===== src/rtl/edge_detect_bank.sv =====
// Multi-channel edge detector: synchronizer, optional debounce filter, per-channel
// rise/fall pulse generation, sticky write-1-to-clear pending flags and a masked irq.
module edge_detect_bank #(
    parameter int WIDTH           = 8,
    parameter int SYNC_STAGES     = 2,
    parameter int DEBOUNCE_CYCLES = 0
) (
    input  logic             clk,
    input  logic             reset_n,
    input  logic [WIDTH-1:0] din,
    input  logic [WIDTH-1:0] rise_en,
    input  logic [WIDTH-1:0] fall_en,
    input  logic [WIDTH-1:0] clr,
    input  logic [WIDTH-1:0] irq_en,
    output logic [WIDTH-1:0] level,
    output logic [WIDTH-1:0] pulse,
    output logic [WIDTH-1:0] pending,
    output logic             irq
);

    logic [SYNC_STAGES-1:0][WIDTH-1:0] r_sync;
    logic [WIDTH-1:0]                  r_level;
    logic [WIDTH-1:0]                  r_pulse;
    logic [WIDTH-1:0]                  r_pending;
    logic [WIDTH-1:0]                  w_s;
    logic [WIDTH-1:0]                  w_level_next;
    logic [WIDTH-1:0]                  w_pulse_next;

    // NOTE: sequential state uses non-blocking assignments so every flop samples pre-edge values.
    always_ff @(posedge clk) begin
        if (!reset_n) begin
            r_sync <= '0;
        end else begin
            r_sync[0] <= din;
            for (int k = 1; k < SYNC_STAGES; k++) begin
                r_sync[k] <= r_sync[k-1];
            end
        end
    end

    assign w_s = r_sync[SYNC_STAGES-1];

    generate
        if (DEBOUNCE_CYCLES <= 1) begin : g_no_filter
            assign w_level_next = w_s;
        end else begin : g_debounce
            localparam int CW = $clog2(DEBOUNCE_CYCLES);
            localparam logic [CW-1:0] CNT_MAX = CW'(DEBOUNCE_CYCLES - 1);

            logic [WIDTH-1:0][CW-1:0] r_cnt;
            logic [WIDTH-1:0][CW-1:0] w_cnt_next;

            // NOTE: every output of this block gets a default first, so no latch is inferred.
            always_comb begin
                w_level_next = r_level;
                w_cnt_next   = r_cnt;
                for (int i = 0; i < WIDTH; i++) begin
                    if (w_s[i] == r_level[i]) begin
                        w_cnt_next[i] = '0;
                    end else if (r_cnt[i] == CNT_MAX) begin
                        w_level_next[i] = w_s[i];
                        w_cnt_next[i]   = '0;
                    end else begin
                        w_cnt_next[i] = r_cnt[i] + CW'(1);
                    end
                end
            end

            always_ff @(posedge clk) begin
                if (!reset_n) begin
                    r_cnt <= '0;
                end else begin
                    r_cnt <= w_cnt_next;
                end
            end
        end
    endgenerate

    // Enables qualify only an actual level transition, so toggling them alone never pulses.
    assign w_pulse_next = (w_level_next & ~r_level & rise_en)
                        | (~w_level_next & r_level & fall_en);

    always_ff @(posedge clk) begin
        if (!reset_n) begin
            r_level   <= '0;
            r_pulse   <= '0;
            r_pending <= '0;
        end else begin
            r_level   <= w_level_next;
            r_pulse   <= w_pulse_next;
            // A new edge takes priority over a simultaneous clear.
            r_pending <= w_pulse_next | (r_pending & ~clr);
        end
    end

    assign level   = r_level;
    assign pulse   = r_pulse;
    assign pending = r_pending;
    assign irq     = |(r_pending & irq_en);

endmodule


===== config.mk =====
export PLATFORM = asap7
export DESIGN_NAME = edge_detect_bank
export DESIGN_NICKNAME = d
export VERILOG_FILES = /design/src/rtl/edge_detect_bank.sv
export SDC_FILE = /design/constraint.sdc
export NUM_CORES = 1
export LEC_CHECK = 0
export BUFFER_PORTS_ARGS = -buffer_cell BUFx2_ASAP7_75t_R
export CAP_MARGIN = 20
export CORE_MARGIN = 0.5
export CORE_UTILIZATION = 35
export CORNER = WC
export CTS_CLUSTER_SIZE = 30
export DETAILED_ROUTE_END_ITERATION = 12
export PLACE_DENSITY_LB_ADDON = 0.1
export SETUP_SLACK_MARGIN = 2.0
export SYNTH_ARGS = -nofsm -noshare
export SYNTH_HDL_FRONTEND = slang
export SYNTH_SLANG_ARGS = --single-unit

===== constraint.sdc =====
# times in ps, capacitances in fF
create_clock -name clk -period 570 [get_ports clk]
set_input_delay 85.5 -clock clk [delete_from_list [all_inputs] [get_ports clk]]
set_output_delay 85.5 -clock clk [all_outputs]
set_load 0.5 [all_outputs]

==> impl_metrics.json, run 1 <==
{
  "synth_top_area_cell": "DFFHQNx1",
  "grt_util_m4_pct": 3.55,
  "critPathRequiredTime_ps": 485,
  "critPathKind": "reg -> out",
  "finalHoldViolCount": 0,
  "clk_latency_ps": 77,
  "switching_share_pct": 22.1,
  "ys.flop_type": "DFFHQNx1",
  "setup_viol": 0,
  "grt_max_degree": 41,
  "multi_input_area_um2": 7.39,
  "die_area_um2": 77.3,
  "hp-class": "in -> reg",
  "finalCritPeriodShare_pct": 72.2,
  "seq_area_frac_synth_pct": 54.9,
  "core-area_um2": 58.4,
  "worstPathMaxFanout": 2,
  "ctsRootBufferMaster": "BUFx2",
  "final_max_slew_viol_count": 0,
  "postCtsSetupRepairBufs": 0,
  "synth.net_count": 195,
  "netlist_instances": 153,
  "cp-startpoint": "pending[3]",
  "fin_nets": 264,
  "status": "finished, final reports clean",
  "ctsHtreeMaxLevel": 2,
  "gr-usage-all-layers_pct": 5.75,
  "p_int_mw": 0.0866,
  "drtPass1Iterations": 2,
  "overflow": 0,
  "setup_tns_ps": 0,
  "grt_util_m2_pct": 11.3,
  "cp.buffers_inverters": 2,
  "clk_pin_slew_ps": 53,
  "yosys-top-cells-count": "DFFHQNx1 (40), INVx1 (30), AND2x2 (24)",
  "rr_endpoint": "pending[2]",
  "yosys-top-cells-area": "DFFHQNx1 (55%), AND2x2 (9.9%), OA31x2 (8.2%), AND3x1 (6.6%), INVx1 (6.2%)",
  "antennaDiodeCount": 0,
  "floorplan.initialDensity_pct": 36.4,
  "io_pins": 67,
  "cp-start-kind": "register",
  "power.leakage_nw": 358,
  "ys_ff_latch": 40,
  "syn_to_final_growth_pct": 31.9,
  "fmaxAchievable_mhz": 2430,
  "cts.sinks": 40,
  "drt_iter0_drc": 8,
  "top_usage_layer": "M2",
  "drt-total-wl_um": 331,
  "ff2ff_path_depth": 3,
  "post_cts_resized": 0,
  "max_cap_viol_count": 0,
  "fin_cells": 279,
  "holdWs_ps": 29.0,
  "tightest_slew_ps": 193,
  "fp-row-count": 28,
  "comb_power_share_pct": 10.4,
  "fp.dieW_um": 8.79,
  "path_cells": "INVx2, AO22x1, OR4x1, BUFx2",
  "cp.arrival_ps": 326,
  "cts_buffers": 5,
  "grt_setup_unrepaired": "false",
  "hold_path.startpoint": "din[3]",
  "cts_tree": "built",
  "syn_area_um2": 21.2,
  "grt_first_pass_wirelength_um": 550,
  "end_kind": "primary output",
  "utilization_pct": 48.0,
  "worst_path_max_delay_cell": "DFFHQNx1",
  "endpoint": "irq",
  "m3_usage_pct": 10.1,
  "r2r_start": "w_level_next[2]",
  "globalplace.congestion": 0.521,
  "fillers": 316,
  "ant_nets": 0,
  "grt_pass1_vias": 1433,
  "dp_slack_ps": 248,
  "critPathTopFamily": "flip-flops",
  "clock_power_share_pct": 28.2,
  "portBuffers": 66,
  "relSlewSlack_pct": 39.7,
  "hold_buffers": 0,
  "vias_per_cell": 5.00,
  "wl_per_cell_um": 1.19,
  "rrSetupSlack_ps": 344,
  "yosysWarnings": 1,
  "critPathMaxStageDelay_ps": 100,
  "seqCellArea_um2": 11.7,
  "powerDensity_nw_per_um2": 3980,
  "synth_area_per_cell_um2": 0.139,
  "async_flop_share_pct": 0,
  "die_h_um": 8.79,
  "fin_ws_ps": 158,
  "yosysTopAreaCellShare_pct": 54.9,
  "power.switching_mw": 0.0246,
  "skew_ps": 5.57,
  "via_count": 1394,
  "remaining_drc_errors": 0,
  "place_hpwl_um": 268,
  "synth_most_common_cell": "DFFHQNx1",
  "drive_gt1_share_pct": 55.6,
  "period_minus_slack_ps": 412,
  "dp_cells": 271,
  "path_depth": 4,
  "ir_worst_vdd_uv": 870,
  "synth.distinct_cells": 11,
  "cts_buffer_depth": 2,
  "seqPwrFrac_pct": 61.4
}
registers in the layout, summed over array words and instances, names as in the netlist:
register,cells
level,8
pending,8
pulse,8
r_sync,8
w_level_next,8
power by group through the flow:
stage / logic (mW) / registers (mW) / clock network [mW]
2_1_floorplan: 0.00607 / 0.0712 / 0
3_3_place_gp: 0.0115 / 0.0712 / 0
3_5_place_dp: 0.0117 / 0.0713 / 0
4_1_cts: 0.0117 / 0.0685 / 0.0327
5_1_grt: 0.0123 / 0.0687 / 0.0346
6_report: 0.0116 / 0.0685 / 0.0315
layout make-up:
cell class / count / share of cell area, %
inverters: 40 / 6.76
well taps: 56 / 5.83
clock buffers: 8 / 2.24
repair buffers: 66 / 17.2
flip-flops and latches: 40 / 41.6
multi-input cells: 69 / 26.4
layout by cell type, fill, tap and decap left out:
master	n
OA31x2	8
AND3x1	16
INVx1	30
BUFx4f	1
AO22x1	4
INVx2	10
BUFx2	73
OA21x2	8
OR4x1	1
DFFHQNx1	40
AND2x2	24
NOR2x1	8
stage by stage:
step	power, mW	cell area, um^2
floorplan	0.0772	21.2
global placement	0.0827	27.4
CTS	0.113	28.0
finish	0.112	28.0
detailed placement	0.0830	27.4
global route	0.116	28.0
cells by family (layout without fill, tap and decap cells):
family	count (synthesis)	after routing	share of synthesized area, %
AO/OA/AOI/OAI	20	20	14.6
AND/OR/NAND/NOR	49	49	20.2
buffers and inverters	44	114	10.3
flip-flops	40	40	54.9
metal layers:
layer / vias up / wire length [um] / share of wire (%)
M6: 0 / 0 / 0
M1: 602 / - / -
M2: 669 / 125 / 38
M5: 0 / 26 / 7.9
M4: 37 / 42 / 13
M7: - / 0 / 0
M3: 86 / 137 / 41
worst min-delay path by stage:
stage,to,slack (ps),cells after the start
after detailed placement,w_level_next[2],91,2
after global placement,w_level_next[2],90,2
after floorplan,w_level_next[4],90,2
after global routing,r_sync[3],18,2
after CTS,r_sync[0],25,2
final,r_sync[3],29,2
No activity file was read; power rests on OpenSTA's default activity.
==> inputs of run 2 (changes only) <==
==> constraint.sdc (replaced) <==
# times in ps, capacitances in fF
create_clock -name clk -period 400 [get_ports clk]
set_input_delay 60 -clock clk [delete_from_list [all_inputs] [get_ports clk]]
set_output_delay 60 -clock clk [all_outputs]
set_load 0.5 [all_outputs]
==> run 2 against run 1 <==
  * Die area did not move
  * Highest routed layer unchanged
  * Flip-flop and latch count unchanged
  * Cell area grew 2.6%
  * Worst hold slack worse by 8.7 ps
==> impl_metrics.json, run 2 (synthesis results as in run 1) <==
{
  "status": "finished, final reports clean",
  "worstPathMaxFanout": 2,
  "min_to": "pending[2]",
  "powerDensity_nw_per_um2": 5560,
  "overflow": 0,
  "via_count": 1393,
  "grt_max_degree": 41,
  "antennaDiodeCount": 0,
  "hold_path_depth": 3,
  "rrSetupSlack_ps": 177,
  "r2r_start": "level[3]",
  "finalHoldViolCount": 0,
  "critPathRequiredTime_ps": 340,
  "finalCritPeriodShare_pct": 95.2,
  "hp-class": "in -> reg",
  "fin_ws_ps": 19.2,
  "setup_viol": 0,
  "end_kind": "primary output",
  "place_hpwl_um": 262,
  "critPathTopFamily": "flip-flops",
  "top_layer": "M5",
  "ctsRootBufferMaster": "BUFx2",
  "dr_wl_m3_um": 139,
  "remaining_drc_errors": 0,
  "grt_pass1_vias": 1458,
  "io_pins": 67,
  "clk_pin_slew_ps": 52,
  "hold_path.startpoint": "clr[2]",
  "cp-start-kind": "register",
  "grt_setup_unrepaired": "false",
  "vias_per_cell": 4.82,
  "period_minus_slack_ps": 381,
  "syn_to_final_growth_pct": 35.3,
  "ir_worst_vdd_uv": 1410,
  "cp.buffers_inverters": 2,
  "clk_latency_ps": 77,
  "skew_ps": 5.90,
  "ff2ff_path_depth": 3,
  "drt-total-wl_um": 331,
  "utilization_pct": 49.3,
  "wl_per_cell_um": 1.15,
  "portBuffers": 66,
  "ant_nets": 0,
  "floorplan.initialDensity_pct": 36.4,
  "drive_gt1_share_pct": 57.5,
  "fin_nets": 274,
  "drt_iter0_drc": 9,
  "fp.dieW_um": 8.79,
  "relSlewSlack_pct": 39.9,
  "ctsHtreeMaxLevel": 2,
  "grt_first_pass_wirelength_um": 547,
  "drtPass1Iterations": 3,
  "cts.sinks": 40,
  "path_cells": "INVx2, AO22x1, OR4x1, BUFx2",
  "dr_wl_m4_um": 43,
  "cp.arrival_ps": 321,
  "die_h_um": 8.79,
  "fmaxAchievable_mhz": 2630,
  "cts_buffers": 5,
  "gr-usage-all-layers_pct": 5.72,
  "dp_slack_ps": 110,
  "cts_buffer_depth": 2,
  "final_max_slew_viol_count": 0,
  "rr_endpoint": "pending[3]",
  "max_cap_viol_count": 0,
  "drt-m2-wl_um": 127,
  "worst_path_max_delay_cell": "DFFHQNx1",
  "layout_common_cells": "BUFx2 (83), DFFHQNx1 (40), INVx1 (30)",
  "globalplace.congestion": 0.526,
  "cts_tree": "built",
  "critPathKind": "reg -> out",
  "final_common_cell": "BUFx2",
  "power.leakage_nw": 368,
  "die_area_um2": 77.3,
  "critPathMaxStageDelay_ps": 98,
  "tightest_slew_ps": 192,
  "fillers": 316,
  "fp-row-count": 28,
  "core-area_um2": 58.4,
  "setup_tns_ps": 0
}
-- run 2: cell count changes in the layout (fill, tap and decap cells not counted) --
cell | before | now
BUFx2 | 73 | 83
-- run 2: area by class of cell --
cell class / count / area [um^2] / area share [%]
Sequential cell: 40 / 11.7 / 40.6
Multi-Input combinational cell: 69 / 7.39 / 25.7
Timing Repair Buffer: 76 / 5.54 / 19.3
Inverter: 40 / 1.90 / 6.59
Tap cell: 56 / 1.63 / 5.68
Clock buffer: 8 / 0.627 / 2.18
-- run 2: worst max path at each step --
stage / from / to / slack [ps] / depth (start not counted)
after detailed placement: pending[3] / irq / 110 / 4
final: pending[1] / irq / 19 / 4
after global placement: pending[7] / irq / 113 / 4
after global routing: pending[1] / irq / 3 / 4
after floorplan: pending[3] / irq / 148 / 3
after CTS: pending[3] / irq / 11 / 4
-- run 2: timing repair --
| action | 4_1_cts | 5_1_grt |
|---|---|---|
| hold buffers | 2 | 6 |
| endpoints found under the setup margin | 0 | 1 |
| gates resized for setup | 0 | 0 |
| endpoints found under the hold margin | 2 | 6 |
| setup buffers | 0 | 2 |
-- run 2: worst min-delay path: stages --
cell and delay, ps:
BUFx2 19, NOR2x1 12, OA31x2 35
-- run 2: report_power, final --
part | internal, mW | total, mW | switching [mW] | leakage (nW)
clock | 0.0173 | 0.0447 | 0.0274 | 8.49
sequential | 0.0958 | 0.0975 | 0.00156 | 107
combinational | 0.0111 | 0.0176 | 0.00623 | 253
-- run 2: metal layers --
metal / vias to the layer above / track usage [%]
M6: 0 / 0
M2: 658 / 11.4
M1: 622 / -
M4: 29 / 3.49
M7: - / 0
M5: 0 / 3.09
M3: 84 / 10.3
-- run 2: per-stage QoR --
step | instance area (um^2) | total power, mW | hold slack (ps) | cells
after global placement | 27.4 | 0.118 | 90.2 | 271
after floorplan | 21.2 | 0.110 | 69.6 | 153
after global routing | 28.8 | 0.165 | 12.1 | 289
after detailed placement | 27.4 | 0.118 | 91.0 | 271
after CTS | 28.2 | 0.161 | 0.339 | 281
final | 28.8 | 0.160 | 20.3 | 289
==> inputs of run 3 (changes only) <==
--- a/config.mk
+++ b/config.mk
@@ -10,6 +10,7 @@
 export CORE_MARGIN = 0.5
 export CORE_UTILIZATION = 35
 export CORNER = WC
+export CTS_BUF_LIST = BUFx16f_ASAP7_75t_R
 export CTS_CLUSTER_SIZE = 30
 export DETAILED_ROUTE_END_ITERATION = 12
 export PLACE_DENSITY_LB_ADDON = 0.1
==> constraint.sdc (replaced) <==
# times in ps, capacitances in fF
create_clock -name clk -period 406 [get_ports clk]
set_input_delay 60.9 -clock clk [delete_from_list [all_inputs] [get_ports clk]]
set_output_delay 60.9 -clock clk [all_outputs]
set_load 0.5 [all_outputs]
==> run 3 against run 2 <==
  * Non-clock buffer count shrank 10
  * Core utilization grew 0.67 points
  * Count of clock-buffer cells in the layout shrank 3
  * Flip-flop and latch count is the same
  * Register-to-register slack gained 17 ps
  * Sequential share of layout area shrank 0.55 points
  * First-iteration DRC count grew to 2.9 times the previous value
  * Power grew 35%
  * Via count shrank 4.6%
  * Critical endpoint unchanged
  * Largest cell class unchanged
  * Highest routed layer unchanged
==> impl_metrics.json, run 3 (synthesis results as in run 1) <==
{
  "core-area_um2": 58.4,
  "drt_iter0_drc": 26,
  "layout_common_cells": "BUFx2 (66), DFFHQNx1 (40), INVx1 (32)",
  "ff2ff_path_depth": 3,
  "switching_share_pct": 19.1,
  "portBuffers": 66,
  "postCtsSetupRepairBufs": 0,
  "die_h_um": 8.79,
  "cts_buffers": 5,
  "overflow": 0,
  "ant_nets": 0,
  "clock_power_share_pct": 47.0,
  "ir_worst_vdd_uv": 2610,
  "finalCritPeriodShare_pct": 86.2,
  "grt_first_pass_wirelength_um": 534,
  "final_max_slew_viol_count": 0,
  "dpl-instance-area_um2": 27.4,
  "place_hpwl_um": 258,
  "power.switching_mw": 0.0411,
  "period_minus_slack_ps": 350,
  "comb_power_share_pct": 7.5,
  "hp-class": "in -> reg",
  "globalplace.congestion": 0.525,
  "hold_path_depth": 2,
  "die_area_um2": 77.3,
  "fmaxAchievable_mhz": 2860,
  "clk_pin_slew_ps": 14,
  "final_area_um2": 29.1,
  "remaining_drc_errors": 0,
  "ctsRootBufferMaster": "BUFx16f",
  "tightest_slew_ps": 191,
  "relSlewSlack_pct": 40.3,
  "critPathRequiredTime_ps": 345,
  "syn_to_final_growth_pct": 37.2,
  "fp-row-count": 28,
  "drt-m2-wl_um": 121,
  "grt_pass1_vias": 1421,
  "finalHoldViolCount": 0,
  "cp-start-kind": "register",
  "critPathKind": "reg -> out",
  "setup_tns_ps": 0,
  "post_cts_resized": 0,
  "hold_buffers": 0,
  "p_int_mw": 0.174,
  "seqPwrFrac_pct": 45.5,
  "gr-usage-all-layers_pct": 5.56,
  "cts.sinks": 40,
  "dr_wl_m3_um": 132,
  "grt_setup_unrepaired": "false",
  "worstPathMaxFanout": 2,
  "cts_buffer_depth": 2,
  "fin_cells": 279,
  "wl_per_cell_um": 1.16,
  "final_common_cell": "BUFx2",
  "cp.arrival_ps": 289,
  "skew_ps": 2.43,
  "fin_nets": 264,
  "via_count": 1329,
  "grt_max_degree": 41,
  "max_cap_viol_count": 0,
  "drt-total-wl_um": 323,
  "drtPass1Iterations": 2,
  "io_pins": 67,
  "dp_cells": 271,
  "dr_wl_m4_um": 48,
  "antennaDiodeCount": 0,
  "power.leakage_nw": 386,
  "powerDensity_nw_per_um2": 7390,
  "vias_per_cell": 4.76,
  "fp.dieW_um": 8.79,
  "drive_gt1_share_pct": 54.7,
  "setup_viol": 0,
  "ctsHtreeMaxLevel": 2,
  "end_kind": "primary output",
  "floorplan.initialDensity_pct": 36.4,
  "status": "finished, final reports clean",
  "cts_tree": "built",
  "clk_latency_ps": 54
}
run 3: through the flow:
| step | power (mW) | util (%) | worst slack [ps] | hold slack (ps) |
|---|---|---|---|---|
| 2_1_floorplan | 0.108 | - | 153 | 70.5 |
| 3_3_place_gp | 0.116 | 46.9 | 118 | 90.2 |
| 3_5_place_dp | 0.116 | 46.9 | 115 | 91.0 |
| 4_1_cts | 0.218 | 49.9 | 54.7 | 36.8 |
| 5_1_grt | 0.221 | 49.9 | 44.0 | 35.7 |
| 6_report | 0.215 | 49.9 | 55.8 | 37.7 |
run 3: worst max-delay path, cell delays in order, from the launching register on:
cell and delay, ps:
DFFHQNx1 88, INVx2 17, AO22x1 42, OR4x1 58, BUFx2 31
run 3: area by class of cell:
type / count / area (um^2)
clock buffer: 5 / 1.60
clock inverter: 3 / 0.146
fill: 305 / 29.2
inverter: 40 / 1.90
multi-input combinational: 69 / 7.39
sequential: 40 / 11.7
tap: 56 / 1.63
timing repair buffer: 66 / 4.81
run 3: layer usage:
metal | up-vias | part of all wire, % | track usage (%)
M2 | 616 | 37 | 10.5
M4 | 31 | 15 | 4.08
M7 | - | 0 | 0
M5 | 0 | 6.2 | 3.03
M3 | 80 | 41 | 9.98
M1 | 602 | - | -
M6 | 0 | 0 | 0
run 3: final timing paths:
| path | from | endpoint | slack, ps |
|---|---|---|---|
| setup / recovery | pending[3] | irq | 56 |
| hold / removal | din[2] | r_sync[2] | 38 |
| setup reg to reg | level[3] | pending[3] | 194 |
| hold reg to reg | r_sync[6] | w_level_next[6] | 90 |
run 3: power by group through the flow:
stage	sequential (mW)	clock [mW]	combinational (mW)
6_report	0.0979	0.101	0.0162
2_1_floorplan	0.0999	0	0.00845
5_1_grt	0.0980	0.106	0.0171
3_3_place_gp	0.0999	0	0.0161
4_1_cts	0.0979	0.103	0.0164
3_5_place_dp	0.100	0	0.0163
